## src/rtl/mvau_wmem_pkg.sv

```systemverilog
// Shared types and helpers for the PE-banked MVAU weight memory.
package mvau_wmem_pkg;

    typedef enum logic [1:0] {
        EMPTY = 2'd0,
        LOAD  = 2'd1,
        READY = 2'd2
    } wmem_state_t;

    localparam int unsigned DEF_PE           = 32'd2;
    localparam int unsigned DEF_SIMD         = 32'd2;
    localparam int unsigned DEF_TW           = 32'd1;
    localparam int unsigned DEF_WMEM_DEPTH   = 32'd4;
    localparam int unsigned DEF_WMEM_ADDR_BW = 32'd2;

    // Counter width for a range of n values, never narrower than one bit.
    function automatic int unsigned cnt_bw(input int unsigned n);
        return (n > 32'd1) ? $clog2(n) : 32'd1;
    endfunction

endpackage

```

## src/rtl/mvau_wmem_bank.sv

```systemverilog
// One PE weight bank: simple dual-port RAM, one write port, registered read port.
module mvau_wmem_bank #(
    parameter int unsigned DW    = 32'd2,
    parameter int unsigned DEPTH = 32'd4,
    parameter int unsigned AW    = 32'd2
) (
    input  logic          aclk,
    input  logic          aresetn,
    input  logic          we,
    input  logic [AW-1:0] waddr,
    input  logic [DW-1:0] wdata,
    input  logic          re,
    input  logic [AW-1:0] raddr,
    output logic [DW-1:0] rdata
);

    (* ram_style = "auto" *) logic [DW-1:0] mem_r [DEPTH];
    logic [DW-1:0] rdata_r;

    // Write port; array contents are deliberately left out of reset.
    always_ff @(posedge aclk) begin
        if (we) begin
            mem_r[waddr] <= wdata;
        end
    end

    // Registered read port; holds its word between reads.
    always_ff @(posedge aclk or negedge aresetn) begin
        if (!aresetn) begin
            rdata_r <= {DW{1'b0}};
        end else if (re) begin
            rdata_r <= mem_r[raddr];
        end
    end

    assign rdata = rdata_r;

endmodule

```

## src/rtl/mvau_weight_mem_pe.sv

```systemverilog
// Runtime-loadable PE-banked MVAU weight memory: load FSM, banks, range check.
// Optional macro MVAU_WMEM_OREG_EN adds an output register (read latency 2).
module mvau_weight_mem_pe
    import mvau_wmem_pkg::*;
#(
    parameter int unsigned PE           = DEF_PE,
    parameter int unsigned SIMD         = DEF_SIMD,
    parameter int unsigned TW           = DEF_TW,
    parameter int unsigned WMEM_DEPTH   = DEF_WMEM_DEPTH,
    parameter int unsigned WMEM_ADDR_BW = DEF_WMEM_ADDR_BW
) (
    input  logic                     aclk,
    input  logic                     aresetn,
    input  logic                     wload_start,
    input  logic                     wload_valid,
    output logic                     wload_ready,
    input  logic [SIMD*TW-1:0]       wload_data,
    output logic                     wload_done,
    input  logic                     rd_en,
    input  logic [WMEM_ADDR_BW-1:0]  rd_addr,
    output logic                     rd_ready,
    output logic [PE*SIMD*TW-1:0]    wmem_out,
    output logic                     wmem_valid
);

    localparam int unsigned DW    = SIMD * TW;
    localparam int unsigned OW    = PE * DW;
    localparam int unsigned PE_BW = cnt_bw(PE);
    localparam int unsigned AW    = cnt_bw(WMEM_DEPTH);

    wmem_state_t   state_r;
    wmem_state_t   state_nxt_s;
    logic          wload_ready_r;
    logic          wload_done_r;
    logic          rd_ready_r;
    logic [PE_BW-1:0] pe_cnt_r;
    logic [AW-1:0] addr_cnt_r;
    logic          accept_s;
    logic          last_beat_s;
    logic          rd_acc_s;
    logic          in_range_s;
    logic          in_range_r;
    logic          rd_vld_r;
    logic [OW-1:0] bank_q_s;
    logic [OW-1:0] rd_data_s;

    assign accept_s    = wload_valid & wload_ready_r;
    assign last_beat_s = accept_s && (pe_cnt_r == PE_BW'(PE - 1))
                                  && (addr_cnt_r == AW'(WMEM_DEPTH - 1));
    assign rd_acc_s    = rd_en & rd_ready_r;
    assign in_range_s  = ({1'b0, rd_addr} < (WMEM_ADDR_BW + 1)'(WMEM_DEPTH));

    // Next-state logic; a start always wins over completing the final beat.
    always_comb begin
        state_nxt_s = state_r;
        case (state_r)
            EMPTY: begin
                if (wload_start) state_nxt_s = LOAD;
                else             state_nxt_s = EMPTY;
            end
            LOAD: begin
                if (wload_start)      state_nxt_s = LOAD;
                else if (last_beat_s) state_nxt_s = READY;
                else                  state_nxt_s = LOAD;
            end
            READY: begin
                if (wload_start) state_nxt_s = LOAD;
                else             state_nxt_s = READY;
            end
            default: state_nxt_s = EMPTY;
        endcase
    end

    // State register; handshake flags are decoded from the next state so they track state_r.
    always_ff @(posedge aclk or negedge aresetn) begin
        if (!aresetn) begin
            state_r       <= EMPTY;
            wload_ready_r <= 1'b0;
            wload_done_r  <= 1'b0;
            rd_ready_r    <= 1'b0;
        end else begin
            state_r       <= state_nxt_s;
            wload_ready_r <= (state_nxt_s == LOAD);
            wload_done_r  <= (state_nxt_s == READY);
            rd_ready_r    <= (state_nxt_s == READY);
        end
    end

    // Load counters: PE-minor, address-major; a start rewinds after any same-cycle write.
    always_ff @(posedge aclk or negedge aresetn) begin
        if (!aresetn) begin
            pe_cnt_r   <= {PE_BW{1'b0}};
            addr_cnt_r <= {AW{1'b0}};
        end else if (wload_start) begin
            pe_cnt_r   <= {PE_BW{1'b0}};
            addr_cnt_r <= {AW{1'b0}};
        end else if (accept_s) begin
            if (pe_cnt_r == PE_BW'(PE - 1)) begin
                pe_cnt_r <= {PE_BW{1'b0}};
                if (addr_cnt_r == AW'(WMEM_DEPTH - 1)) addr_cnt_r <= {AW{1'b0}};
                else                                   addr_cnt_r <= addr_cnt_r + AW'(1);
            end else begin
                pe_cnt_r <= pe_cnt_r + PE_BW'(1);
            end
        end
    end

    for (genvar p = 0; p < PE; p++) begin : g_bank
        mvau_wmem_bank #(
            .DW    (DW),
            .DEPTH (WMEM_DEPTH),
            .AW    (AW)
        ) u_bank (
            .aclk    (aclk),
            .aresetn (aresetn),
            .we      (accept_s && (pe_cnt_r == PE_BW'(p))),
            .waddr   (addr_cnt_r),
            .wdata   (wload_data),
            .re      (rd_acc_s),
            .raddr   (rd_addr[AW-1:0]),
            .rdata   (bank_q_s[p*DW +: DW])
        );
    end

    // Read-stage tracking; the range flag only changes on an accepted read so the output holds.
    always_ff @(posedge aclk or negedge aresetn) begin
        if (!aresetn) begin
            rd_vld_r   <= 1'b0;
            in_range_r <= 1'b0;
        end else begin
            rd_vld_r <= rd_acc_s;
            if (rd_acc_s) in_range_r <= in_range_s;
        end
    end

    assign rd_data_s = in_range_r ? bank_q_s : {OW{1'b0}};

`ifdef MVAU_WMEM_OREG_EN
    logic [OW-1:0] out_r;
    logic          out_vld_r;

    // Output register stage; captures only on a valid first-stage read.
    always_ff @(posedge aclk or negedge aresetn) begin
        if (!aresetn) begin
            out_r     <= {OW{1'b0}};
            out_vld_r <= 1'b0;
        end else begin
            out_vld_r <= rd_vld_r;
            if (rd_vld_r) out_r <= rd_data_s;
        end
    end

    assign wmem_out   = out_r;
    assign wmem_valid = out_vld_r;
`else
    assign wmem_out   = rd_data_s;
    assign wmem_valid = rd_vld_r;
`endif

    assign wload_ready = wload_ready_r;
    assign wload_done  = wload_done_r;
    assign rd_ready    = rd_ready_r;

endmodule

```

## config.mk

```make
export PLATFORM = asap7
export DESIGN_NAME = mvau_weight_mem_pe
export DESIGN_NICKNAME = d
export VERILOG_FILES = /design/src/rtl/mvau_wmem_pkg.sv /design/src/rtl/mvau_wmem_bank.sv /design/src/rtl/mvau_weight_mem_pe.sv
export SDC_FILE = /design/constraint.sdc
export NUM_CORES = 1
export LEC_CHECK = 0
export ABC_AREA = 0
export BUFFER_PORTS_ARGS = -buffer_cell BUFx2_ASAP7_75t_R
export CORE_UTILIZATION = 30
export CORNER = BC
export CTS_CLUSTER_SIZE = 30
export DETAILED_ROUTE_END_ITERATION = 8
export SKIP_LAST_GASP = 1
export SLEW_MARGIN = 40
export SYNTH_ARGS = -nofsm -noshare
export SYNTH_HDL_FRONTEND = slang
export SYNTH_SLANG_ARGS = --single-unit
```

## constraint.sdc

```tcl
# times in ps, capacitances in fF
create_clock -name aclk -period 133 [get_ports aclk]
set_input_delay 19.95 -clock aclk [delete_from_list [all_inputs] [get_ports aclk]]
set_output_delay 19.95 -clock aclk [all_outputs]
set_load 2 [all_outputs]
```

==> run_results.csv, run 1 <==
group,metric,value,unit
die,fp.dieArea,98.5,um2
route,wirelength,310,um
power_and_ir_drop,peakVddDrop,0.00486,V
sta,relSlewSlack,0.841,
synth,synth_cell_types,24,
route,drt.antenna.violating_nets,0,
sta,finalHoldViolations,0,
outcome,violations,"setup timing",
job,drv_cap,0,
setup_path,start_kind,"register",
die,ioPinCount,17,
sta,final_max_slew_viol_count,0,
sta,fin_crit_sh,1.16,
sta,tightest_slew,51.0,ps
route,first_pass_iters,2,
route,wl_per_cell,1.26,um
final_layout,n_antenna_cell,0,
sta,setup_tns,-480,ps
sta,setup_viol,31,
synth,yosys.area.top_type,"DFFHQNx1",
power_and_ir_drop,power_frac_comb,0.261,
global_routing,first_global_vias,1196,
synth,synth_top_area_frac,0.248,
power_and_ir_drop,powerDensity,28200,nW/um2
cts,cts_tree,"done",
setup_path,r2r-start,"addr_cnt_r[1]$_DFFE_PN0P_",
outcome,status,"complete, but fails checks",
final_layout,multi_input_area,8.33,um2
die,fp.coreArea,61.7,um2
route,wl_m3,145,um
cts,numCtsBuffers,3,
placed_design,gp_congestion,0.492,
global_routing,grtUsageTotal,0.0396,
route,drc_errors,0,
setup_path,r2r_setup_slack,-21,ps
placed_design,dp_hpwl,230,um
cts,cts_buffer_depth,2,
global_routing,grt_pass1_wl,502,um
synth,syn_area_per_cell,0.137,um2
min_path,hold_path_depth,2,
cts,root_buffer,"BUFx2",
min_path,holdPathEnd,"g_bank[1].u_bank.mem_r[3][1]$_DFFE_PP_",
global_routing,grt_overflow,0,
setup_path,endpoint_kind,"register",
route,via_count,1264,
sta,fin_ws,-21.3,ps
route,drt-m2-wl,130,um
cts,cts.sink_count,27,
final_layout,regArea,8.84,um2
placed_design,portBuffers,16,
setup_path,crit_arrival,185,ps
final_layout,nets,198,
power_and_ir_drop,p_leak,14.9,nW
setup_path,critPathRequiredTime,164,ps
global_routing,grt_max_degree,17,
die,initial_core_util,0.305,
final_layout,postLayoutCoreUtil,0.399,
setup_path,r2r_cells,4,
route,wl_m4,26,um
power_and_ir_drop,switching_power,0.207,mW
sta,min_period,154,ps
sta,max_freq,6.48,GHz
synth,synth_seq_cells,27,
sta,fin_worst_skew,4.25,ps
route,drt_iter0_drc,22,
final_layout,area_growth,30.7,%
final_layout,fillers,314,
synth,ys_warn_count,1,
cts,cts.htree.levels,1,
min_path,worstHoldPathType,"input pin to register",
route,viasPerCell,5.14,
setup_path,cp_max_fo,4,
cts,clkLatencyLatePin,39,ps
synth,syn_area,18.8,um2
setup_path,r2r_end,"g_bank[0].u_bank.mem_r[3][0]$_DFFE_PP_",
final_layout,drive_gt1_frac,0.463,
die,row_count,29,
setup_path,crit_type,"register to register",
min_path,min_from,"wload_data[1]",
synth,synthCells,137,
sta,rsz0062_at_grt,"true",
power_and_ir_drop,swShare,0.298,
power_and_ir_drop,seqPwrFrac,0.544,
cts,clk_pin_slew,36,ps
synth,synth_area_leaders,"DFFHQNx1, DFFASRHQNx1, OA21x2",
die,die_y,9.92,um
synth,yosysSeqAreaShare,0.469,
die,die_width,9.92,um
final_layout,layout_common_cells,"OA21x2, NAND2x1, BUFx3",
power_and_ir_drop,internal_power,0.487,mW
power_and_ir_drop,clock_power_share,0.195,
-- worst max path at each step --
| stage | depth (start not counted) | slack (ps) | endpoint | startpoint |
|---|---|---|---|---|
| 3_5_place_dp | 3 | -21 | rd_ready$_DFF_PN0_ | pe_cnt_r$_DFFE_PN0P_ |
| 4_1_cts | 3 | -21 | rd_ready$_DFF_PN0_ | addr_cnt_r[0]$_DFFE_PN0P_ |
| 6_report | 4 | -21 | g_bank[0].u_bank.mem_r[3][0]$_DFFE_PP_ | addr_cnt_r[1]$_DFFE_PN0P_ |
| 3_3_place_gp | 4 | -21 | g_bank[0].u_bank.mem_r[3][0]$_DFFE_PP_ | pe_cnt_r$_DFFE_PN0P_ |
| 5_1_grt | 5 | -25 | g_bank[0].u_bank.mem_r[1][1]$_DFFE_PP_ | pe_cnt_r$_DFFE_PN0P_ |
| 2_1_floorplan | 4 | -14 | g_bank[1].u_bank.mem_r[2][0]$_DFFE_PP_ | wload_ready$_DFF_PN0_ |
-- final cells by class --
class / instances / area share
flip-flops and latches: 27 / 0.359
multi-input cells: 81 / 0.338
repair buffers: 44 / 0.161
well taps: 58 / 0.0687
inverters: 21 / 0.0409
tie cells: 11 / 0.0195
clock buffers: 3 / 0.00889
clock inverters: 1 / 0.00355
-- state kept, by name, indices dropped and copies added (netlist names) --
| register | cells |
|---|---|
| g_bank.u_bank.mem_r | 16 |
| g_bank.u_bank.rdata | 4 |
| addr_cnt_r | 2 |
| in_range_r | 1 |
| pe_cnt_r | 1 |
| rd_ready | 1 |
| wload_ready | 1 |
| wmem_valid | 1 |
-- critical path, stage by stage, from the launching register on --
cell and delay (ps):
DFFASRHQNx1 55, BUFx3 19, OR5x1 43, NAND2x1 12, OA21x2 16
-- power by group through the flow --
stage	Sequential [mW]	Combinational [mW]	Clock (mW)
after detailed placement	0.388	0.168	0
after floorplan	0.383	0.140	0
after global routing	0.380	0.189	0.147
final	0.377	0.181	0.135
after CTS	0.378	0.180	0.139
after global placement	0.388	0.166	0
-- metal layers --
metal  vias to the layer above  global-route usage  part of all wire
M7                           -                   0                 0
M6                           0                   0                 0
M5                           0              0.0142             0.026
M4                           8              0.0161             0.084
M3                          39              0.0778              0.47
M2                         673              0.0848              0.42
M1                         544                   -                 -
-- through the flow --
| step | area, um2 | std cells | hold slack, ps | total power [mW] | setup WS (ps) |
|---|---|---|---|---|---|
| 2_1_floorplan | 19.3 | 147 | 3.05 | 0.524 | -14.2 |
| 3_3_place_gp | 22.4 | 224 | 24.5 | 0.554 | -20.6 |
| 3_5_place_dp | 22.4 | 224 | 24.3 | 0.556 | -20.5 |
| 4_1_cts | 24.2 | 242 | 1.31 | 0.697 | -21.3 |
| 5_1_grt | 24.6 | 246 | 0.657 | 0.717 | -24.8 |
| 6_report | 24.6 | 246 | 2.31 | 0.694 | -21.3 |
-- Yosys cell counts --
| cell type | instances |
|---|---|
| XNOR2x2 | 1 |
| NAND2x1 | 23 |
| DFFASRHQNx1 | 11 |
| TIEHIx1 | 1 |
| OR3x1 | 1 |
| BUFx2 | 2 |
| DFFHQNx1 | 16 |
| OR4x2 | 2 |
| OR5x1 | 6 |
| AO21x1 | 6 |
| BUFx3 | 3 |
| AND2x2 | 1 |
| NOR2x1 | 8 |
| OR3x2 | 1 |
| NOR2x2 | 1 |
| INVx1 | 17 |
| OAI21x1 | 2 |
| AND3x1 | 2 |
| OA222x2 | 4 |
| OA21x2 | 22 |
| BUFx6f | 2 |
| AND2x4 | 1 |
| INVx3 | 2 |
| INVx2 | 2 |
-- cell families (layout without fill, tap and decap cells) --
| family | Yosys count | after routing | share of synthesized area |
|---|---|---|---|
| buffers and inverters | 28 | 69 | 0.0906 |
| AOI/OAI and AO/OA | 34 | 34 | 0.197 |
| other | 1 | 11 | 0.00232 |
| and+or+nand+nor | 46 | 46 | 0.233 |
| xor gates and xnor gates | 1 | 1 | 0.00851 |
| DFF | 27 | 27 | 0.469 |
-- what timing repair did --
action,CTS,global route
hold endpoints to repair,16,2
setup buffers,8,3
endpoints found under the setup margin,27,32
pin swaps,13,7
resized for setup,14,1
hold buffers,6,1
Note: power is estimated with default switching activity, not from simulation.
==> run 2: changes to the inputs <==
CORE_UTILIZATION = 40   (was 30)
==> run 2 against run 1 <==
The flow still finishes with violations (setup timing); worst setup slack improved by 0.24 ps; clock power decreased by 3%; wire length is 0.97% higher; largest cell class unchanged.
==> run_results.csv, run 2 (same netlist as run 1, synthesis figures left out) <==
group,metric,value,unit
sta,max_freq,6.49,GHz
final_layout,regMostFlops,"g_bank.u_bank.mem_r",
sta,setup_viol,31,
cts,clkLatencyLatePin,38,ps
outcome,violations,"setup timing",
route,wl_per_cell,1.32,um
cts,cts.sink_count,27,
setup_path,crit_path_max_incr_delay,51,ps
min_path,hold_path_depth,2,
setup_path,cp_max_fo,7,
route,first_pass_iters,2,
power_and_ir_drop,switching_power,0.198,mW
die,fp.dieArea,78.5,um2
global_routing,grtUsageTotal,0.0535,
setup_path,crit_family,"simple AND/OR/NAND/NOR gates",
setup_path,r2r_setup_slack,-21,ps
setup_path,r2r-start,"wload_ready$_DFF_PN0_",
route,drt.antenna.violating_nets,0,
setup_path,crit_arrival,183,ps
final_layout,layoutNonFillerInstCount,238,
sta,whs,3.77,ps
global_routing,grt_max_degree,17,
power_and_ir_drop,internal_power,0.489,mW
power_and_ir_drop,p_leak,14.8,nW
setup_path,crit_slowest_cell,"DFFASRHQNx1",
sta,fin_worst_skew,4.04,ps
power_and_ir_drop,peakVddDrop,0.00667,V
placed_design,dp.cells,219,
final_layout,mostFrequentLayoutCell,"BUFx3",
cts,cts_buffer_depth,2,
route,wl_m4,22,um
cts,clk_pin_slew,33,ps
power_and_ir_drop,power,0.688,mW
power_and_ir_drop,clock_power_share,0.190,
final_layout,drive_gt1_frac,0.463,
die,ioPinCount,17,
final_layout,postLayoutCoreUtil,0.530,
sta,tightest_slew,51.8,ps
final_layout,n_antenna_cell,0,
die,die_width,8.86,um
outcome,status,"complete, but fails checks",
die,row_count,25,
sta,rsz0062_at_grt,"true",
final_layout,fillers,253,
route,via_count,1330,
setup_path,r2r_end,"g_bank[1].u_bank.mem_r[1][1]$_DFFE_PP_",
power_and_ir_drop,seqPwrFrac,0.547,
job,drv_cap,0,
final_layout,nets,198,
setup_path,endpoint_kind,"register",
route,drt_iter0_drc,30,
min_path,holdPathEnd,"g_bank[1].u_bank.mem_r[3][1]$_DFFE_PP_",
global_routing,grt_overflow,0,
route,drc_errors,0,
placed_design,portBuffers,16,
cts,cts.htree.levels,1,
sta,relSlewSlack,0.838,
die,fp.coreArea,45.9,um2
setup_path,critPathRequiredTime,162,ps
setup_path,crit_chain,"BUFx3 > OR5x1 > NAND2x1 > OA21x2",
sta,finalHoldViolations,0,
die,die_y,8.86,um
cts,cts_tree,"done",
power_and_ir_drop,powerDensity,28300,nW/um2
setup_path,crit_type,"register to register",
setup_path,r2r_cells,4,
route,drt-m2-wl,121,um
sta,fin_crit_sh,1.16,
final_layout,layout_common_cells,"BUFx3, OA21x2, NAND2x1",
route,wirelength,313,um
cts,numCtsBuffers,3,
placed_design,gp_congestion,0.483,
final_layout,final_cell_area,24.3,um2
cts,root_buffer,"BUFx2",
power_and_ir_drop,swShare,0.288,
min_path,worstHoldPathType,"input pin to register",
placed_design,placed_cell_area,22.4,um2
final_layout,area_growth,29.1,%
global_routing,first_global_vias,1284,
sta,min_period,154,ps
route,wl_m3,158,um
final_layout,largest_reg_flops,16,
sta,final_max_slew_viol_count,0,
global_routing,grt_pass1_wl,536,um
placed_design,dp_hpwl,243,um
setup_path,start_kind,"register",
setup_path,path_buf_inv,1,
power_and_ir_drop,power_frac_comb,0.263,
die,initial_core_util,0.410,
sta,fin_ws,-21.0,ps
min_path,min_from,"wload_data[1]",
route,viasPerCell,5.59,
==> run 2: area by class of cell <==
| type | instances | area [um2] | area share |
|---|---|---|---|
| Clock buffer | 4 | 0.292 | 0.0120 |
| Timing Repair Buffer | 44 | 3.92 | 0.161 |
| Multi-Input combinational cell | 81 | 8.33 | 0.342 |
| Sequential cell | 27 | 8.84 | 0.363 |
| Tap cell | 50 | 1.46 | 0.0600 |
| Inverter | 21 | 1.01 | 0.0414 |
| Tie cell | 11 | 0.481 | 0.0198 |
==> run 2: stage by stage <==
step           setup TNS, ps  worst slack, ps
2_1_floorplan           -201            -14.2
3_3_place_gp            -289            -22.6
3_5_place_dp            -311            -23.6
4_1_cts                 -402            -19.5
5_1_grt                 -528            -24.3
6_report                -407            -21.0
==> run 2: power groups by stage <==
stage / sequential [mW] / clock, mW / combinational (mW)
after floorplan: 0.383 / 0 / 0.140
after global placement: 0.387 / 0 / 0.170
after detailed placement: 0.387 / 0 / 0.172
after CTS: 0.377 / 0.132 / 0.179
after global routing: 0.379 / 0.140 / 0.190
final: 0.376 / 0.131 / 0.181
==> run 2: how the worst max path moves through the flow <==
stage | depth (start not counted) | end | startpoint | slack, ps
global route | 4 | g_bank[0].u_bank.mem_r[3][0]$_DFFE_PP_ | addr_cnt_r[1]$_DFFE_PN0P_ | -24
floorplan | 4 | g_bank[1].u_bank.mem_r[2][0]$_DFFE_PP_ | wload_ready$_DFF_PN0_ | -14
global placement | 4 | g_bank[0].u_bank.mem_r[2][0]$_DFFE_PP_ | addr_cnt_r[1]$_DFFE_PN0P_ | -23
finish | 4 | g_bank[1].u_bank.mem_r[1][1]$_DFFE_PP_ | wload_ready$_DFF_PN0_ | -21
CTS | 4 | g_bank[0].u_bank.mem_r[3][0]$_DFFE_PP_ | wload_ready$_DFF_PN0_ | -19
detailed placement | 4 | g_bank[0].u_bank.mem_r[2][0]$_DFFE_PP_ | addr_cnt_r[1]$_DFFE_PN0P_ | -24
==> run 2: repair_timing <==
action	4_1_cts	5_1_grt
pin swaps	10	6
gates resized for setup	14	1
endpoints found under the setup margin	27	32
hold endpoints to repair	14	5
setup buffers	9	2
hold buffers	4	2
gates cloned	0	0
==> run 2: layer usage <==
layer,vias up,part of all wire,GRT usage
M1,544,-,-
M2,711,0.39,0.114
M3,62,0.50,0.112
M4,13,0.070,0.0153
M5,0,0.029,0.0172
M6,0,0,0
M7,-,0,0
